### config.mk
export PLATFORM = ihp-sg13g2
export DESIGN_NAME = vga_tile_engine
export DESIGN_NICKNAME = d
export VERILOG_FILES = /design/src/rtl/vga_tile_engine_pkg.sv /design/src/rtl/vga_tile_engine_timing_gen.sv /design/src/rtl/vga_tile_engine.sv
export SDC_FILE = /design/constraint.sdc
export NUM_CORES = 1
export LEC_CHECK = 0
export ABC_AREA = 1
export BUFFER_PORTS_ARGS = -buffer_cell sg13g2_buf_4
export CORE_ASPECT_RATIO = 0.7
export CORE_MARGIN = 35
export CORE_UTILIZATION = 35
export DETAILED_ROUTE_END_ITERATION = 16
export HOLD_SLACK_MARGIN = 0.06
export PLACE_DENSITY_LB_ADDON = 0.05
export REMOVE_ABC_BUFFERS = 1
export SYNTH_ARGS = -nofsm -noshare
export SYNTH_HDL_FRONTEND = slang
export SYNTH_SLANG_ARGS = --single-unit
### constraint.sdc
create_clock -name CLOCK_50M -period 3.25 [get_ports CLOCK_50M]
set_input_delay 0 -clock CLOCK_50M [delete_from_list [all_inputs] [get_ports CLOCK_50M]]
set_output_delay 0 -clock CLOCK_50M [all_outputs]
set_load 0.05 [all_outputs]
### src/rtl/vga_tile_engine_pkg.sv
// Shared timing defaults, state encoding and the video flag bundle
// for the VGA tile engine and its timing generator.
package vga_tile_engine_pkg;

  localparam int DEF_PIXEL_DIV = 2;
  localparam int DEF_H_ACTIVE  = 640;
  localparam int DEF_H_FPORCH  = 16;
  localparam int DEF_H_SYNC    = 96;
  localparam int DEF_H_BPORCH  = 48;
  localparam int DEF_V_ACTIVE  = 480;
  localparam int DEF_V_FPORCH  = 10;
  localparam int DEF_V_SYNC    = 2;
  localparam int DEF_V_BPORCH  = 33;

  typedef enum logic {
    ST_IDLE,
    ST_CLEAR
  } wr_state_t;

  typedef struct packed {
    logic pix_en;
    logic h_last;
    logic v_last;
    logic active;
    logic hs_act;
    logic vs_act;
  } vid_t;

  function automatic int total(
    input int a,
    input int b,
    input int c,
    input int d
  );
    return a + b + c + d;
  endfunction

endpackage

### src/rtl/vga_tile_engine_timing_gen.sv
// Pixel-enable divider, h/v counters, sync/active flags and frame pulse.
// Flags are combinational from the counters; the consumer registers them.
module vga_tile_engine_timing_gen
  import vga_tile_engine_pkg::*;
#(
  parameter int PIXEL_DIV = DEF_PIXEL_DIV,
  parameter int H_ACTIVE  = DEF_H_ACTIVE,
  parameter int H_FPORCH  = DEF_H_FPORCH,
  parameter int H_SYNC    = DEF_H_SYNC,
  parameter int H_BPORCH  = DEF_H_BPORCH,
  parameter int V_ACTIVE  = DEF_V_ACTIVE,
  parameter int V_FPORCH  = DEF_V_FPORCH,
  parameter int V_SYNC    = DEF_V_SYNC,
  parameter int V_BPORCH  = DEF_V_BPORCH
) (
  input  logic i_clk,
  input  logic i_rst_n,
  output vid_t o_vid,
  output logic o_frame
);

  localparam int H_TOTAL =
    total(H_ACTIVE, H_FPORCH, H_SYNC, H_BPORCH);
  localparam int V_TOTAL =
    total(V_ACTIVE, V_FPORCH, V_SYNC, V_BPORCH);
  localparam int DW  = (PIXEL_DIV > 1) ? $clog2(PIXEL_DIV) : 1;
  localparam int HW  = $clog2(H_TOTAL);
  localparam int VW  = $clog2(V_TOTAL);
  localparam int HS0 = H_ACTIVE + H_FPORCH;
  localparam int HS1 = HS0 + H_SYNC;
  localparam int VS0 = V_ACTIVE + V_FPORCH;
  localparam int VS1 = VS0 + V_SYNC;

  logic [DW-1:0] r_div;
  logic [HW-1:0] r_h;
  logic [VW-1:0] r_v;
  logic          r_frame;
  logic          w_pix_en;
  logic          w_h_last;
  logic          w_v_last;

  assign w_pix_en = (r_div == '0);
  assign w_h_last = (r_h == HW'(H_TOTAL - 1));
  assign w_v_last = (r_v == VW'(V_TOTAL - 1));

  always_ff @(posedge i_clk or negedge i_rst_n) begin
    if (!i_rst_n) begin
      r_div   <= '0;
      r_h     <= '0;
      r_v     <= '0;
      r_frame <= 1'b0;
    end else begin
      r_div   <= (r_div == DW'(PIXEL_DIV - 1)) ? '0 : r_div + 1'b1;
      r_frame <= w_pix_en & w_h_last & w_v_last;
      if (w_pix_en) begin
        r_h <= w_h_last ? '0 : r_h + 1'b1;
        if (w_h_last)
          r_v <= w_v_last ? '0 : r_v + 1'b1;
      end
    end
  end

  assign o_vid.pix_en = w_pix_en;
  assign o_vid.h_last = w_h_last;
  assign o_vid.v_last = w_v_last;
  assign o_vid.active = (32'(r_h) < H_ACTIVE) && (32'(r_v) < V_ACTIVE);
  assign o_vid.hs_act = (32'(r_h) >= HS0) && (32'(r_h) < HS1);
  assign o_vid.vs_act = (32'(r_v) >= VS0) && (32'(r_v) < VS1);
  assign o_frame      = r_frame;

endmodule

### src/rtl/vga_tile_engine.sv
// Tile-bitmap VGA renderer: tile map with write/shift/clear port,
// cursor outline and registered colour/sync outputs.
module vga_tile_engine
  import vga_tile_engine_pkg::*;
#(
  parameter int PIXEL_DIV = DEF_PIXEL_DIV,
  parameter int H_ACTIVE  = DEF_H_ACTIVE,
  parameter int H_FPORCH  = DEF_H_FPORCH,
  parameter int H_SYNC    = DEF_H_SYNC,
  parameter int H_BPORCH  = DEF_H_BPORCH,
  parameter int V_ACTIVE  = DEF_V_ACTIVE,
  parameter int V_FPORCH  = DEF_V_FPORCH,
  parameter int V_SYNC    = DEF_V_SYNC,
  parameter int V_BPORCH  = DEF_V_BPORCH,
  parameter bit HSYNC_POL = 1'b0,
  parameter bit VSYNC_POL = 1'b0,
  parameter int TILE_SIZE = 40,
  parameter int TILES_X   = 16,
  parameter int TILES_Y   = 12,
  parameter int ADDR_W    = 8,
  parameter int COLOR_W   = 4
) (
  input  logic                 CLOCK_50M,
  input  logic                 RESET_N,
  input  logic                 WR_VALID,
  output logic                 WR_READY,
  input  logic                 WR_MODE,
  input  logic [ADDR_W-1:0]    WR_ADDR,
  input  logic                 WR_DATA,
  output logic                 WR_ERR,
  input  logic                 CLR_START,
  output logic                 CLR_BUSY,
  input  logic [ADDR_W-1:0]    CURSOR_X,
  input  logic [ADDR_W-1:0]    CURSOR_Y,
  input  logic [3*COLOR_W-1:0] FG_COLOR,
  input  logic [3*COLOR_W-1:0] BG_COLOR,
  input  logic [3*COLOR_W-1:0] CUR_COLOR,
  output logic [COLOR_W-1:0]   VGA_R,
  output logic [COLOR_W-1:0]   VGA_G,
  output logic [COLOR_W-1:0]   VGA_B,
  output logic                 VGA_HSYNC,
  output logic                 VGA_VSYNC,
  output logic                 FRAME_START
);

  localparam int TILES = TILES_X * TILES_Y;
  localparam int CW    = $clog2(TILES_X + 1);
  localparam int RW    = $clog2(TILES_Y + 1);
  localparam int SW    = $clog2(TILE_SIZE + 1);
  localparam int PW    = 3 * COLOR_W;

  vid_t            w_vid;
  wr_state_t       r_state;
  logic [TILES-1:0] r_map;
  logic [ADDR_W-1:0] r_clr_idx;
  logic            r_busy;
  logic            r_err;
  logic [SW-1:0]   r_sub_x;
  logic [SW-1:0]   r_sub_y;
  logic [CW-1:0]   r_tcol;
  logic [RW-1:0]   r_trow;
  logic [PW-1:0]   r_rgb;
  logic            r_hs;
  logic            r_vs;
  logic            w_col_out;
  logic            w_row_out;
  logic            w_in_grid;
  logic            w_sub_x_end;
  logic            w_sub_y_end;
  logic            w_edge;
  logic            w_cursor;
  logic            w_fg;
  logic            w_map_bit;
  logic            w_addr_ok;
  logic [ADDR_W-1:0] w_idx;
  logic [PW-1:0]   w_color;

  vga_tile_engine_timing_gen #(
    .PIXEL_DIV (PIXEL_DIV),
    .H_ACTIVE  (H_ACTIVE),
    .H_FPORCH  (H_FPORCH),
    .H_SYNC    (H_SYNC),
    .H_BPORCH  (H_BPORCH),
    .V_ACTIVE  (V_ACTIVE),
    .V_FPORCH  (V_FPORCH),
    .V_SYNC    (V_SYNC),
    .V_BPORCH  (V_BPORCH)
  ) u_timing (
    .i_clk   (CLOCK_50M),
    .i_rst_n (RESET_N),
    .o_vid   (w_vid),
    .o_frame (FRAME_START)
  );

  assign w_col_out   = (r_tcol == CW'(TILES_X));
  assign w_row_out   = (r_trow == RW'(TILES_Y));
  assign w_in_grid   = !w_col_out && !w_row_out;
  assign w_sub_x_end = (r_sub_x == SW'(TILE_SIZE - 1));
  assign w_sub_y_end = (r_sub_y == SW'(TILE_SIZE - 1));

  // Tile position tracks h/v counters; column/row saturate past the grid.
  always_ff @(posedge CLOCK_50M or negedge RESET_N) begin
    if (!RESET_N) begin
      r_sub_x <= '0;
      r_tcol  <= '0;
      r_sub_y <= '0;
      r_trow  <= '0;
    end else if (w_vid.pix_en) begin
      if (w_vid.h_last) begin
        r_sub_x <= '0;
        r_tcol  <= '0;
        if (w_vid.v_last) begin
          r_sub_y <= '0;
          r_trow  <= '0;
        end else if (w_sub_y_end) begin
          r_sub_y <= '0;
          if (!w_row_out)
            r_trow <= r_trow + 1'b1;
        end else begin
          r_sub_y <= r_sub_y + 1'b1;
        end
      end else if (w_sub_x_end) begin
        r_sub_x <= '0;
        if (!w_col_out)
          r_tcol <= r_tcol + 1'b1;
      end else begin
        r_sub_x <= r_sub_x + 1'b1;
      end
    end
  end

  assign w_idx     = ADDR_W'(int'(r_trow) * TILES_X + int'(r_tcol));
  assign w_map_bit = |(r_map & (TILES'(1) << w_idx));
  assign w_edge    = (r_sub_x == '0) || w_sub_x_end ||
                     (r_sub_y == '0) || w_sub_y_end;
  assign w_cursor  = w_in_grid && w_edge &&
                     (ADDR_W'(r_tcol) == CURSOR_X) &&
                     (ADDR_W'(r_trow) == CURSOR_Y);
  assign w_fg      = w_in_grid && w_map_bit && !w_cursor;

  always_comb begin
    w_color = BG_COLOR;
    unique case (1'b1)
      w_cursor: w_color = CUR_COLOR;
      w_fg:     w_color = FG_COLOR;
      default:  w_color = BG_COLOR;
    endcase
  end

  always_ff @(posedge CLOCK_50M or negedge RESET_N) begin
    if (!RESET_N) begin
      r_rgb <= '0;
      r_hs  <= !HSYNC_POL;
      r_vs  <= !VSYNC_POL;
    end else if (w_vid.pix_en) begin
      r_rgb <= w_vid.active ? w_color : '0;
      r_hs  <= w_vid.hs_act ? HSYNC_POL : !HSYNC_POL;
      r_vs  <= w_vid.vs_act ? VSYNC_POL : !VSYNC_POL;
    end
  end

  assign w_addr_ok = (32'(WR_ADDR) < TILES);

  // Clear takes priority over a same-cycle write; one tile per cycle.
  always_ff @(posedge CLOCK_50M or negedge RESET_N) begin
    if (!RESET_N) begin
      r_state   <= ST_IDLE;
      r_map     <= '0;
      r_clr_idx <= '0;
      r_busy    <= 1'b0;
      r_err     <= 1'b0;
    end else begin
      r_err <= 1'b0;
      unique case (r_state)
        ST_IDLE: begin
          if (CLR_START) begin
            r_state   <= ST_CLEAR;
            r_busy    <= 1'b1;
            r_clr_idx <= '0;
          end else if (WR_VALID) begin
            if (WR_MODE)
              r_map <= {r_map[TILES-2:0], WR_DATA};
            else if (w_addr_ok)
              r_map <= (r_map & ~(TILES'(1) << WR_ADDR)) |
                       (TILES'(WR_DATA) << WR_ADDR);
            else
              r_err <= 1'b1;
          end
        end
        ST_CLEAR: begin
          r_map <= r_map & ~(TILES'(1) << r_clr_idx);
          if (r_clr_idx == ADDR_W'(TILES - 1)) begin
            r_state <= ST_IDLE;
            r_busy  <= 1'b0;
          end else begin
            r_clr_idx <= r_clr_idx + 1'b1;
          end
        end
        default: r_state <= ST_IDLE;
      endcase
    end
  end

  assign WR_READY  = !r_busy;
  assign CLR_BUSY  = r_busy;
  assign WR_ERR    = r_err;
  assign VGA_R     = r_rgb[3*COLOR_W-1:2*COLOR_W];
  assign VGA_G     = r_rgb[2*COLOR_W-1:COLOR_W];
  assign VGA_B     = r_rgb[COLOR_W-1:0];
  assign VGA_HSYNC = r_hs;
  assign VGA_VSYNC = r_vs;

endmodule

Word-level counts from Yosys, hierarchy flattened
Cells that the tools add are included.
- add/sub/neg operators: 9
- $lt $le $gt $ge: 7
- eq/ne operators: 17
- shift operators: 4
- mux-type cells: 36
- bitwise operators: 10
- reduce and logical (&&, ||, !) cells: 27
- operators with widths (operator ; count):
    $mux 192 ; 4
    $and 192x192->192 ; 3
    $shl 1x8->192 const A ; 3
    $not 192->192 ; 2
    $pmux 192 s2 ; 1
    $or 192x192->192 ; 1
    $reduce_or 192->1 ; 1
    $shl 1x8->192 ; 1
    $mux 6 ; 4
    $pmux 12 s2 ; 1
    $add 10x1->10 const B ; 2
    $eq 10x10->1 const B ; 2
    $lt 10x10->1 const B ; 2
    $lt 10x9->1 const B ; 2
    $mux 10 ; 2
    $mux 8 ; 2
    $pmux 8 s2 ; 1
    $mux 5 ; 3
    $add 6x1->6 const B ; 2
    $eq 6x6->1 const B ; 2
    $logic_not 6->1 ; 2
    $mux 1 ; 12
    $mux 12 ; 1
    $mux 4 ; 3
    26 further kinds ; 51
- bits in registers: 260
- bits of input ports: 66
- output and inout bits: 18
- logic and storage cells: 126

Depth between registers and ports, before layout
Gate-level depths: netlist of run 1.
- depth after elaboration: 11
- mapped depth: 24
- depth with buffers taken out: 20

Modules after synthesis
From an unflattened synthesis of run 1, not the netlist that was laid out.
- cell total of the unflattened synthesis: 3553
- area total of the unflattened synthesis: 41824.2 µm²
- by module, submodules not included (module ; instances ; cells an instance ; area each (µm²) ; seq. area each (µm²)):
    vga_tile_engine ; 1 ; 3418 ; 39773.9 ; 11659.3
    vga_tile_engine_timing_gen ; 1 ; 135 ; 2050.3 ; 1077.8

Least setup slack after synthesis of run 1
OpenSTA, ideal clock, no wires.
- path kind: register to register
- start: reg r_trow[1]
- end: reg r_rgb[10]
- library setup time: 0.118 ns
- arrival: 1.643 ns
- data required time: 3.132 ns
- path slack: 1.489 ns
- stages on the path, launching flop included: 22
- path buffers: 6
- period minus slack after synthesis: 1.761 ns
- cell sequence: dfrbpq_1 -> buf_16 -> nand3_1 -> nand2_1 -> nand2_2 -> buf_16 -> buf_16 -> buf_16 -> nand3_1 -> nand2_2 -> nor2_2 -> nor2b_2 -> nand3_1 -> nor2_2 -> nand2_2 -> nand2_2 -> buf_8 -> buf_16 -> nand3_1 -> nand2_2 -> nand2_2 -> nand2_2
- longest elaborated chain between the ends: 10
- elaborated cells between the ends (all ways): 16
- those cells by class: add/sub: 1; eq/ne: 2; shift: 1; mux: 2; bitwise: 1; reduce/logical: 9
- ends and longest elaborated chain (item ; RTL line ; RTL):
    start, declared ; vga_tile_engine.sv:61 ; logic [RW-1:0] r_trow;
    start signal, assigned ; vga_tile_engine.sv:118 ; r_trow <= r_trow + 1'b1;
    branches (longest 8 deep; another with $add 8x5->8) ; n/a ;
    $pmux 12 s2 (*) ; vga_tile_engine.sv:143 ; unique case (1'b1)
    $mux 12 (*) ; vga_tile_engine.sv:156 ; r_rgb <= w_vid.active ? w_color : '0;
    end signal, assigned ; vga_tile_engine.sv:156 ;
    end, declared ; vga_tile_engine.sv:62 ; logic [PW-1:0] r_rgb;
Mark *: on every way between the ends.
A chain may end at the register's enable or synchronous reset.

Final worst setup path of run 1
- start: reg r_trow[0]
- end: reg r_rgb[11]
The elaborated chain is that of the path after synthesis.

==> run_results.csv, run 1 <==
group,metric,value,unit
logic_synthesis,yosysSeqAreaShare,30.5,%
global_routing,grt.total_usage,11.8,%
clock_tree,insertion_delay,0.29,ns
drt,ant_nets,0,
floorplanning,die_w,483,µm
power_and_ir_drop,ir_drop,0.0102,V
logic_synthesis,synth_seq_cells,260,
clock_tree,cts_tree,"built",
floorplanning,n_tap_cell,0,
worst_setup_path,max_stage_delay,0.42,ns
floorplanning,dieArea,0.173,mm²
power_and_ir_drop,switchingPower,6060,µW
timing,skew,0.0108,ns
drt,wl,164,mm
run,cap_violations,0,
timing,tightestPinTransition,0.770,ns
logic_synthesis,synth_area,0.0418,mm²
power_and_ir_drop,power,15900,µW
worst_setup_path,cp_max_fo,8,
place,dp_hpwl,136,mm
logic_synthesis,synth-main-ff-cell,"dfrbpq_1",
power_and_ir_drop,leakage,4.62,µW
clock_tree,cts_htree_levels,3,
drt,wl_metal4,8.33,mm
timing,slew_headroom,69.3,%
floorplanning,boundaryPins,84,
power_and_ir_drop,clock_power_share,21.4,%
clock_tree,cts_buffer_depth,3,
logic_synthesis,synth_cells,3547,
logic_synthesis,netlist.area_leader.share,30.5,%
logic_synthesis,ys_types,34,
global_routing,grt_max_degree,9,
global_routing,antenna_found_initial,0,
drt,first_pass_iters,5,
worst_setup_path,crit_type,"reg2reg",
drt,wl_metal2,64.1,mm
cells_and_area,nets,3885,
worst_setup_path,critical_path_required,3.42,ns
timing,grt_setup_unrepaired,"false",
timing,fmax,325,MHz
power_and_ir_drop,combPwrFrac,32.7,%
logic_synthesis,avgSynthCellArea,11.8,µm²
floorplanning,initial_utilization,35.7,%
worst_setup_path,cp.arrival,3.25,ns
drt,wl_metal3,89.1,mm
place,port_buffers,83,
timing,hold_viol,0,
global_routing,grt-ovfl-total,0,
power_and_ir_drop,internal-power,9800,µW
floorplanning,fp.coreArea,0.117,mm²
drt,vias,27330,
clock_tree,cts-root-buf,"buf_16",
drt,drc_errors,0,
power_and_ir_drop,p_seq_share,45.9,%
logic_synthesis,synth_area_leaders,"dfrbpq_1 (30%), a21oi_1 (11%), nand2_1 (8.7%)",
status,status,"completed",
drt,viasPerCell,7.14,
cells_and_area,design_area,0.0456,mm²
logic_synthesis,yosysTopAreaCell,"dfrbpq_1",
min_path,hold_class,"in2reg",
cells_and_area,drive_gt1_share,9.07,%
place,place.gp.congestion,0.601,
cells_and_area,areaGrowthSynthToFinish,9.05,%
floorplanning,die_h,359,µm
global_routing,grt_pass1_wl,229,mm
clock_tree,clock-sinks,260,
worst_setup_path,worstSetupEndpointType,"flop",
timing,finalCritPeriodShare,94.6,%
place,dpl_cell_area,0.0428,mm²
worst_setup_path,path_cells,"xnor2_1, inv_4, buf_1, nand2_1, nor2_1, nand3_1, nand2_1, nor2_2, nand2_1, nor2_2, nand3_1, nor2_2, nand2_2, nand2_2, buf_1, nor2b_1, nor2b_1, nand2_1, dlygate4sd3_1, nand2_2, nand2_2",
power_and_ir_drop,p_per_area,348,mW/mm²
drt,wl_per_cell,42.8,µm
floorplanning,placementRows,75,
clock_tree,cts_buffers,42,
worst_setup_path,cpMaxStageDelayCell,"xnor2_1",
timing,drv_fanout,0,
timing,finalSetupViolations,0,
timing,period_minus_slack,3.07,ns
timing,slew_viol_final,0,
power_and_ir_drop,sw_frac_of_total,38.2,%
global_routing,first_global_vias,26940,
drt,drt_iter0_markers,2133,
clock_tree,clk_pin_slew_worst_paths,0.03,ns
logic_synthesis,ys_warn_count,1,
worst_setup_path,startpoint_type,"flop",
[repair_timing]
action,4_1_cts,5_1_grt
setup buffers,0,0
hold endpoints to repair,23,0
endpoints found under the setup margin,0,4
gates resized for setup,0,1
hold buffers,30,0
[sequential cells by signal, summed over array words and instances, names as in the netlist, 4 cells and up]
signal,cells
r_sub_x,6
r_rgb,12
u_timing.r_h,10
r_tcol,5
r_map,192
r_clr_idx,8
r_sub_y,6
r_trow,4
u_timing.r_v,10
[metrics by stage]
step / utilization, % / setup slack, ns / cells / hold slack, ns / setup TNS [ns]
5_1_grt: 38.9 / 0.0113 / 3825 / 0.0961 / 0
4_1_cts: 38.9 / 0.219 / 3825 / 0.0807 / 0
2_1_floorplan: - / -8.44 / 3206 / 0.0581 / -1175.13
3_5_place_dp: 36.6 / 0.625 / 3745 / 0.163 / 0
3_3_place_gp: 36.6 / 0.644 / 3745 / 0.164 / 0
6_report: 38.9 / 0.177 / 3828 / 0.153 / 0
[power by group through the flow]
stage | logic [µW] | registers (µW) | clock network, µW
after floorplan | 3100 | 6760 | 0
after global placement | 4910 | 7270 | 0
after detailed placement | 4930 | 7270 | 0
after CTS | 5040 | 7240 | 3380
after global routing | 5680 | 7360 | 3510
final | 5190 | 7290 | 3390
[cell families after synthesis]
logic type | after synthesis | synth area share [%]
AO/OA/AOI/OAI | 1009 | 23.1
XOR/XNOR | 24 | 0.834
flip-flops | 260 | 30.5
AND/OR/NAND/NOR | 1614 | 32.9
buffers and inverters | 640 | 12.7
[area by class of cell]
type	instances	area, µm²
clock buffers	49	2220
flip-flops and latches	260	12700
inverters	299	1710
repair buffers	569	5120
clock inverters	1	10.9
fillers	7856	71500
diodes	3	16.3
multi-input cells	2647	23700
[placed cells by master (no fill, tap or decap), drive strengths merged]
master and count:
buf 588, nand2 568, a21oi 514, nor2 385, nand3 342, inv 300
o21ai 280, dfrbpq 260, nor3 192, a22oi 176, nor2b 41, a21o 37
nor4 33, dlygate4sd3 30, nand4 23, xnor2 18, and2 18, xor2 6
and3 5, nand2b 4, antennanp 3, nand3b 3, a221oi 2
[final timing paths]
path / cells past startpoint / to / startpoint / slack, ns
setup / recovery: 21 / r_rgb[11] / r_trow[0] / 0.18
hold / removal: 6 / r_map[67] / WR_ADDR[4] / 0.15
setup reg to reg: 21 / r_rgb[11] / r_trow[0] / 0.18
hold reg to reg: 1 / u_timing.r_h[0] / u_timing.r_h[0] / 0.29
max in group asynchronous: 5 / r_map[56] / RESET_N / 2.29
min in group asynchronous: 2 / r_state / RESET_N / 0.20
[critical path: cells and delay by family, from the launching register on]
kind          cells  cell delay [ns]
simple gates     16             1.28
buf+inv           4             0.96
xor+xnor          1             0.42
flops             1             0.28
[cell usage after synthesis, drive strengths merged (4+ instances only)]
cell    number
nand2      568
a21oi      514
nor2       385
nand3      342
buf        341
inv        299
o21ai      280
dfrbpq     260
nor3       192
a22oi      176
nor2b       41
a21o        37
nor4        33
nand4       23
and2        18
xnor2       18
xor2         6
and3         5
nand2b       4
[per-layer routing]
metal | track usage (%) | vias up | share of wire [%]
Metal4 | 0.456 | 127 | 5.1
Metal5 | 0.372 | - | 1.3
Metal1 | - | 12756 | -
Metal2 | 22.7 | 13165 | 39
Metal3 | 23.6 | 1282 | 54
(Power assumes the default switching activity.)
==> inputs of run 2 (changes only) <==
- SYNTH_HIERARCHICAL: not set -> 1
==> run 2 against run 1 <==
Effect of this change:
- clock skew shrank 0.00050 ns
- worst setup slack gained 0.023 ns
- routed wire length grew 0.71%
- critical path type unchanged
- first-iteration DRC count shrank 12%
- fmax grew 0.76%
- via count shrank 0.61%
- clock power is essentially flat
- register-to-register slack gained 0.02 ns
- critical path depth shrank 1
- sequential power is essentially flat
- global-route usage is essentially flat
==> run_results.csv, run 2 <==
group,metric,value,unit
run,cap_violations,0,
logic_synthesis,synth-main-ff-cell,"dfrbpq_1",
min_path,hold_class,"in2async",
logic_synthesis,ys_warn_count,4,
timing,period_minus_slack,3.05,ns
logic_synthesis,yosysTopAreaCell,"dfrbpq_1",
timing,drv_fanout,0,
clock_tree,insertion_delay,0.29,ns
logic_synthesis,synth_area,0.0418,mm²
drt,viasPerCell,7.06,
timing,slew_headroom,68.6,%
worst_setup_path,startpoint_type,"flop",
power_and_ir_drop,leakage,4.62,µW
cells_and_area,largest_register_ffs,192,
floorplanning,dieArea,0.174,mm²
timing,skew,0.0103,ns
drt,vias,27164,
worst_setup_path,startpoint,"r_tcol[2]",
power_and_ir_drop,clock_power_share,21.3,%
worst_setup_path,crit_buf_inv,4,
cells_and_area,drive_gt1_share,8.27,%
drt,wl_metal3,90.0,mm
timing,finalSetupViolations,0,
timing,grt_setup_unrepaired,"false",
global_routing,grt_max_degree,9,
status,status,"completed",
power_and_ir_drop,sw_frac_of_total,37.9,%
cells_and_area,areaGrowthSynthToFinish,8.98,%
worst_setup_path,rr_worst_depth,20,
timing,finalCritPeriodShare,93.8,%
drt,drt_iter0_markers,1886,
drt,wl_metal2,64.1,mm
power_and_ir_drop,ir_drop,0.00962,V
place,placedCellCount,3762,
worst_setup_path,crit_type,"reg2reg",
timing,tightestPinTransition,0.788,ns
logic_synthesis,ys_types,36,
drt,wl_metal4,7.98,mm
global_routing,grt.total_usage,11.9,%
drt,wl_per_cell,42.8,µm
drt,ant_nets,0,
logic_synthesis,synth_common_cells,"a21oi_1 (471), nand2_1 (458), nor2_1 (370)",
global_routing,grt_pass1_wl,229,mm
floorplanning,die_w,483,µm
clock_tree,cts_buffer_depth,3,
place,dp_hpwl,137,mm
worst_setup_path,critical_path_required,3.42,ns
worst_setup_path,cp.depth,20,
global_routing,antenna_found_initial,0,
floorplanning,placementRows,75,
worst_setup_path,cp_max_fo,8,
timing,slew_viol_final,0,
logic_synthesis,netlist.area_leader.share,30.5,%
cells_and_area,fin_cells,3847,
worst_setup_path,cpMaxStageDelayCell,"dlygate4sd3_1",
drt,first_pass_iters,5,
timing,setup_tns,0,ns
clock_tree,cts_htree_levels,3,
power_and_ir_drop,combPwrFrac,32.5,%
worst_setup_path,r2r_start,"r_tcol[2]",
logic_synthesis,synth_area_leaders,"dfrbpq_1 (30%), a21oi_1 (10%), nand2_1 (7.9%)",
timing,hold_viol,0,
timing,fmax,328,MHz
power_and_ir_drop,p_seq_share,46.1,%
place,port_buffers,83,
global_routing,first_global_vias,26768,
clock_tree,clock-sinks,260,
floorplanning,die_h,359,µm
logic_synthesis,yosysSeqAreaShare,30.5,%
floorplanning,fp.coreArea,0.117,mm²
worst_setup_path,worstSetupEndpointType,"flop",
logic_synthesis,avgSynthCellArea,11.8,µm²
clock_tree,clk_pin_slew_worst_paths,0.03,ns
cells_and_area,nets,3906,
cells_and_area,regMostFlops,"r_map",
cells_and_area,mostFrequentLayoutCells,"a21oi_1 (471), nand2_1 (458), buf_1 (443), nor2_1 (370), nand3_1 (323)",
floorplanning,n_tap_cell,0,
worst_setup_path,reg2reg_setup_slack,0.20,ns
worst_setup_path,cp_common_cell,"nand2_2",
drt,drc_errors,0,
clock_tree,cts_buffers,42,
power_and_ir_drop,internal-power,9840,µW
worst_setup_path,cp.arrival,3.22,ns
worst_setup_path,max_stage_delay,0.38,ns
worst_setup_path,critPathTopFamily,"simple AND/OR/NAND/NOR gates",
clock_tree,cts_tree,"built",
global_routing,grt-ovfl-total,0,
logic_synthesis,synth_seq_cells,260,
logic_synthesis,synth_cells,3553,
floorplanning,initial_utilization,35.7,%
cells_and_area,mostFrequentLayoutCell,"a21oi_1",
drt,wl,165,mm
clock_tree,cts-root-buf,"buf_16",
power_and_ir_drop,switchingPower,6000,µW
worst_setup_path,path_cells,"buf_1, nand3_1, nor2_2, nand2_1, nor3_1, a21oi_1, nand2_1, nor2_1, nand3_1, nor2_2, nor2b_2, nand2_2, buf_4, buf_1, nor2b_2, nor2b_2, nand2_2, dlygate4sd3_1, nand2_2, nand2_2",
drt,routed.top_layer,"Metal5",
floorplanning,boundaryPins,84,
power_and_ir_drop,p_per_area,347,mW/mm²
cells_and_area,reg_top3,"r_map (192), r_rgb (12)",
logic_synthesis,synth.most_common_cell,"a21oi_1",
place,place.gp.congestion,0.596,
run 2: changes by cell type in the layout (fill, tap and decap cells not counted), sizes merged, moves of 6 or more:
cell,delta
a21oi,-42
nor2,+21
inv,+21
o21ai,+21
a21o,+14
buf,+11
nand2,-37
nand2b,+15
and3,+6
nand3,-19
run 2: logic make-up after synthesis:
kind of cell / after synthesis / synth area share, %
AO/OA/AOI/OAI: 1007 / 23.1
XOR/XNOR: 20 / 0.694
multiplexers: 1 / 0.0434
AND/OR/NAND/NOR: 1610 / 32.6
flip-flops: 260 / 30.5
buffers and inverters: 655 / 13.1
run 2: path summary, 6_finish.rpt:
check / end
worst max-delay path: r_rgb[4]
worst min-delay path: r_map[74]
worst max register to register: r_rgb[4]
worst min register to register: u_timing/r_v[6]
max in group asynchronous: r_map[146]
min in group CLOCK_50M: r_map[73]
run 2: area by class of cell:
class | count | area [µm²]
Timing Repair Buffer | 578 | 5150
Clock inverter | 1 | 10.9
Antenna cell | 1 | 5.44
Multi-Input combinational cell | 2638 | 23600
Inverter | 320 | 1840
Clock buffer | 49 | 2220
Fill cell | 7849 | 71400
Sequential cell | 260 | 12700
run 2: what timing repair did:
item                       in CTS  in global routing
setup endpoints to repair       0                  7
hold buffers                   28                  0
setup buffers                   0                  6
resized for setup               0                  2
hold endpoints to repair       23                  0
run 2: power by group through the flow:
stage                     Clock, µW  Sequential, µW  Combinational (µW)
after floorplan                   0            6770                2970
final                          3380            7310                5150
after detailed placement          0            7270                4890
after global placement            0            7280                4870
after global routing           3490            7370                5590
after CTS                      3370            7240                4990
run 2: metrics by stage:
step | power (µW) | area [µm²] | setup WS [ns] | hold slack, ns | utilization (%)
2_1_floorplan | 9740 | 38200 | -8.36 | 0.0581 | -
3_3_place_gp | 12100 | 42800 | 0.551 | 0.147 | 36.6
3_5_place_dp | 12200 | 42800 | 0.516 | 0.149 | 36.6
4_1_cts | 15600 | 45500 | 0.144 | 0.0820 | 38.9
5_1_grt | 16400 | 45600 | 0.00796 | 0.0966 | 39.0
6_report | 15800 | 45600 | 0.200 | 0.133 | 39.0
run 2: metal layers:
layer	up-vias	GRT usage, %
Metal1	12781	-
Metal2	13081	22.6
Metal3	1178	23.8
Metal4	124	0.364
Metal5	-	0.571
==> inputs of run 3 (changes only) <==
- ABC_AREA: 1 -> not set
- SLEW_MARGIN: not set -> 10
==> run 3 against run 2 <==
Effect of this change:
- area after synthesis decreased by 10%
- die area decreased by 8.5%
- hold slack got worse by 0.0013 ns
- via count shrank 19%
- clock skew increased by 0.0015 ns
- first-iteration DRC count down 8.1%
- core utilization about the same
- critical path depth decreased by 6
- clock power is essentially flat
- synthesized cell count down 21%
- register-to-register slack better by 0.11 ns
- combinational power down 32%
- largest power group unchanged
==> run_results.csv, run 3 <==
group,metric,value,unit
drt,vias,22014,
timing,slew_headroom,64.6,%
global_routing,grt.total_usage,10.7,%
worst_setup_path,startpoint_type,"flop",
power_and_ir_drop,ir_drop,0.00560,V
worst_setup_path,critical_path_required,3.41,ns
clock_tree,cts-root-buf,"buf_16",
worst_setup_path,crit_type,"reg2reg",
timing,skew,0.0118,ns
place,place_ws,0.738,ns
timing,fmax,340,MHz
cells_and_area,design_area,0.0409,mm²
drt,wl,135,mm
drt,first_pass_iters,6,
cells_and_area,reg_top3,"r_map (192), r_rgb (12)",
clock_tree,ctsHoldBuffers,27,
power_and_ir_drop,clock_power_share,24.0,%
cells_and_area,regMostFlops,"r_map",
worst_setup_path,cp_max_fo,8,
place,dp_hpwl,108,mm
logic_synthesis,synth_area,0.0376,mm²
logic_synthesis,synth_cells,2802,
drt,wl_per_cell,45.4,µm
drt,ant_nets,0,
cells_and_area,largest_register_ffs,192,
worst_setup_path,path_cells,"buf_1, buf_1, buf_1, mux2_1, a22oi_1, nor2_1, or4_1, a221oi_1, and4_2, a221oi_1, or2_1, buf_1, o21ai_1, dlygate4sd3_1",
cells_and_area,areaGrowthSynthToFinish,8.84,%
power_and_ir_drop,switchingPower,4420,µW
clock_tree,clk_pin_slew_worst_paths,0.03,ns
floorplanning,placementRows,71,
timing,layout_setup_ws,0.312,ns
logic_synthesis,synth-main-ff-cell,"dfrbpq_1",
timing,finalSetupViolations,0,
cells_and_area,mostFrequentLayoutCells,"o21ai_1 (635), buf_1 (363), a21oi_1 (266), dfrbpq_1 (260), nand2b_1 (179)",
logic_synthesis,yosysTopAreaCell,"dfrbpq_1",
cells_and_area,num-fill-cells,6845,
cells_and_area,mostFrequentLayoutCell,"o21ai_1",
timing,grt_setup_unrepaired,"false",
clock_tree,cts_buffers,42,
global_routing,antenna_found_initial,0,
timing,period_minus_slack,2.94,ns
worst_setup_path,cpMaxStageDelayCell,"dlygate4sd3_1",
clock_tree,cts_tree,"built",
logic_synthesis,avgSynthCellArea,13.4,µm²
power_and_ir_drop,power,13900,µW
power_and_ir_drop,p_seq_share,50.9,%
cells_and_area,nets,3039,
floorplanning,n_tap_cell,0,
floorplanning,dieArea,0.159,mm²
clock_tree,cts_htree_levels,3,
floorplanning,initial_utilization,35.8,%
worst_setup_path,cp_common_cell,"buf_1",
logic_synthesis,ys_types,42,
logic_synthesis,synth_area_leaders,"dfrbpq_1 (34%), o21ai_1 (15%), mux2_1 (8.1%)",
worst_setup_path,cp.arrival,3.10,ns
power_and_ir_drop,combPwrFrac,25.0,%
cells_and_area,diodes,0,
clock_tree,insertion_delay,0.29,ns
power_and_ir_drop,p_per_area,341,mW/mm²
floorplanning,die_h,344,µm
logic_synthesis,synth_seq_cells,260,
power_and_ir_drop,sw_frac_of_total,31.8,%
global_routing,grt_pass1_wl,189,mm
worst_setup_path,worstSetupEndpointType,"flop",
status,status,"completed",
drt,drc_errors,0,
power_and_ir_drop,internal-power,9490,µW
power_and_ir_drop,leakage,4.18,µW
clock_tree,cts_buffer_depth,3,
place,dpl_cell_area,0.0382,mm²
logic_synthesis,netlist.area_leader.share,33.9,%
clock_tree,cts_setup_buffers,0,
worst_setup_path,max_stage_delay,0.39,ns
floorplanning,boundaryPins,84,
run,cap_violations,0,
timing,finalCritPeriodShare,90.4,%
logic_synthesis,synth.most_common_cell,"o21ai_1",
worst_setup_path,critPathTopFamily,"buffers and inverters",
floorplanning,fp.coreArea,0.105,mm²
cells_and_area,utilization,38.9,%
drt,drt_iter0_markers,1734,
min_path,hold_class,"in2reg",
floorplanning,die_w,462,µm
timing,tightestPinTransition,0.888,ns
clock_tree,clock-sinks,260,
cells_and_area,drive_gt1_share,6.08,%
timing,hold_viol,0,
global_routing,grt_max_degree,9,
logic_synthesis,ys_warn_count,4,
worst_setup_path,crit_buf_inv,5,
timing,drv_fanout,0,
place,place.gp.congestion,0.557,
logic_synthesis,yosysSeqAreaShare,33.9,%
timing,slew_viol_final,0,
logic_synthesis,synth_common_cells,"o21ai_1 (635), a21oi_1 (266), dfrbpq_1 (260)",
clock_tree,cts_resized,0,
place,port_buffers,83,
drt,viasPerCell,7.39,
global_routing,grt-ovfl-total,0,
global_routing,first_global_vias,22068,
## run 3: cell count changes after synthesis, sizes merged, moves of 166 or more
cell   before  now
o21ai     301  635
nor2      406  184
a21oi     472  266
inv       320   75
nand3     323   67
nand2     531  122
mux2        1  167
## run 3: worst paths after layout
check,cells past startpoint,slack (ns),end,from
max in group asynchronous,6,1.84,r_clr_idx[2],RESET_N
hold / removal,4,0.13,r_map[191],WR_MODE
hold reg to reg,2,0.30,r_map[96],r_map[96]
setup / recovery,14,0.31,r_rgb[0],r_tcol[1]
setup reg to reg,14,0.31,r_rgb[0],r_tcol[1]
min in group asynchronous,2,0.33,r_sub_x[5],RESET_N
## run 3: worst min-delay path: stages
cell,delay [ns]
buf_4,0.07
buf_1,0.14
a22oi_1,0.11
o21ai_1,0.06
## run 3: routing by layer
layer | vias up | wire, µm | track usage [%]
Metal1 | 10345 | - | -
Metal5 | - | 654 | 0.0253
Metal3 | 948 | 70900 | 20.6
Metal2 | 10646 | 56600 | 21.7
Metal4 | 75 | 6970 | 0.405
## run 3: kinds of logic after synthesis
group                     count (synthesis)  synth area share [%]
buffers and inverters                   431                  9.86
xor gates and xnor gates                 29                  1.12
AOI/OAI and AO/OA                      1044                  26.1
and+or+nand+nor                         869                  20.7
muxes                                   169                  8.27
DFF                                     260                  33.9
## run 3: final cells by class
type	instances	area [µm²]	area share, %
Clock buffer	49	2220	5.44
Clock inverter	1	10.9	0.0266
Inverter	75	414	1.01
Multi-Input combinational cell	2111	21100	51.7
Sequential cell	260	12700	31.2
Timing Repair Buffer	483	4380	10.7
## run 3: through the flow
stage / cells / hold slack (ns) / setup TNS [ns]
floorplan: 2446 / 0.0938 / -516.81
global placement: 2902 / 0.175 / 0
detailed placement: 2902 / 0.173 / 0
CTS: 2979 / 0.0790 / 0
global route: 2979 / 0.122 / 0
finish: 2979 / 0.132 / 0
## run 3: power groups by stage
stage	logic (µW)	clock network (µW)	registers, µW
final	3490	3350	7090
after CTS	3420	3340	7050
after global placement	3310	0	7120
after floorplan	2150	0	6380
after detailed placement	3310	0	7080
after global routing	3790	3470	7170
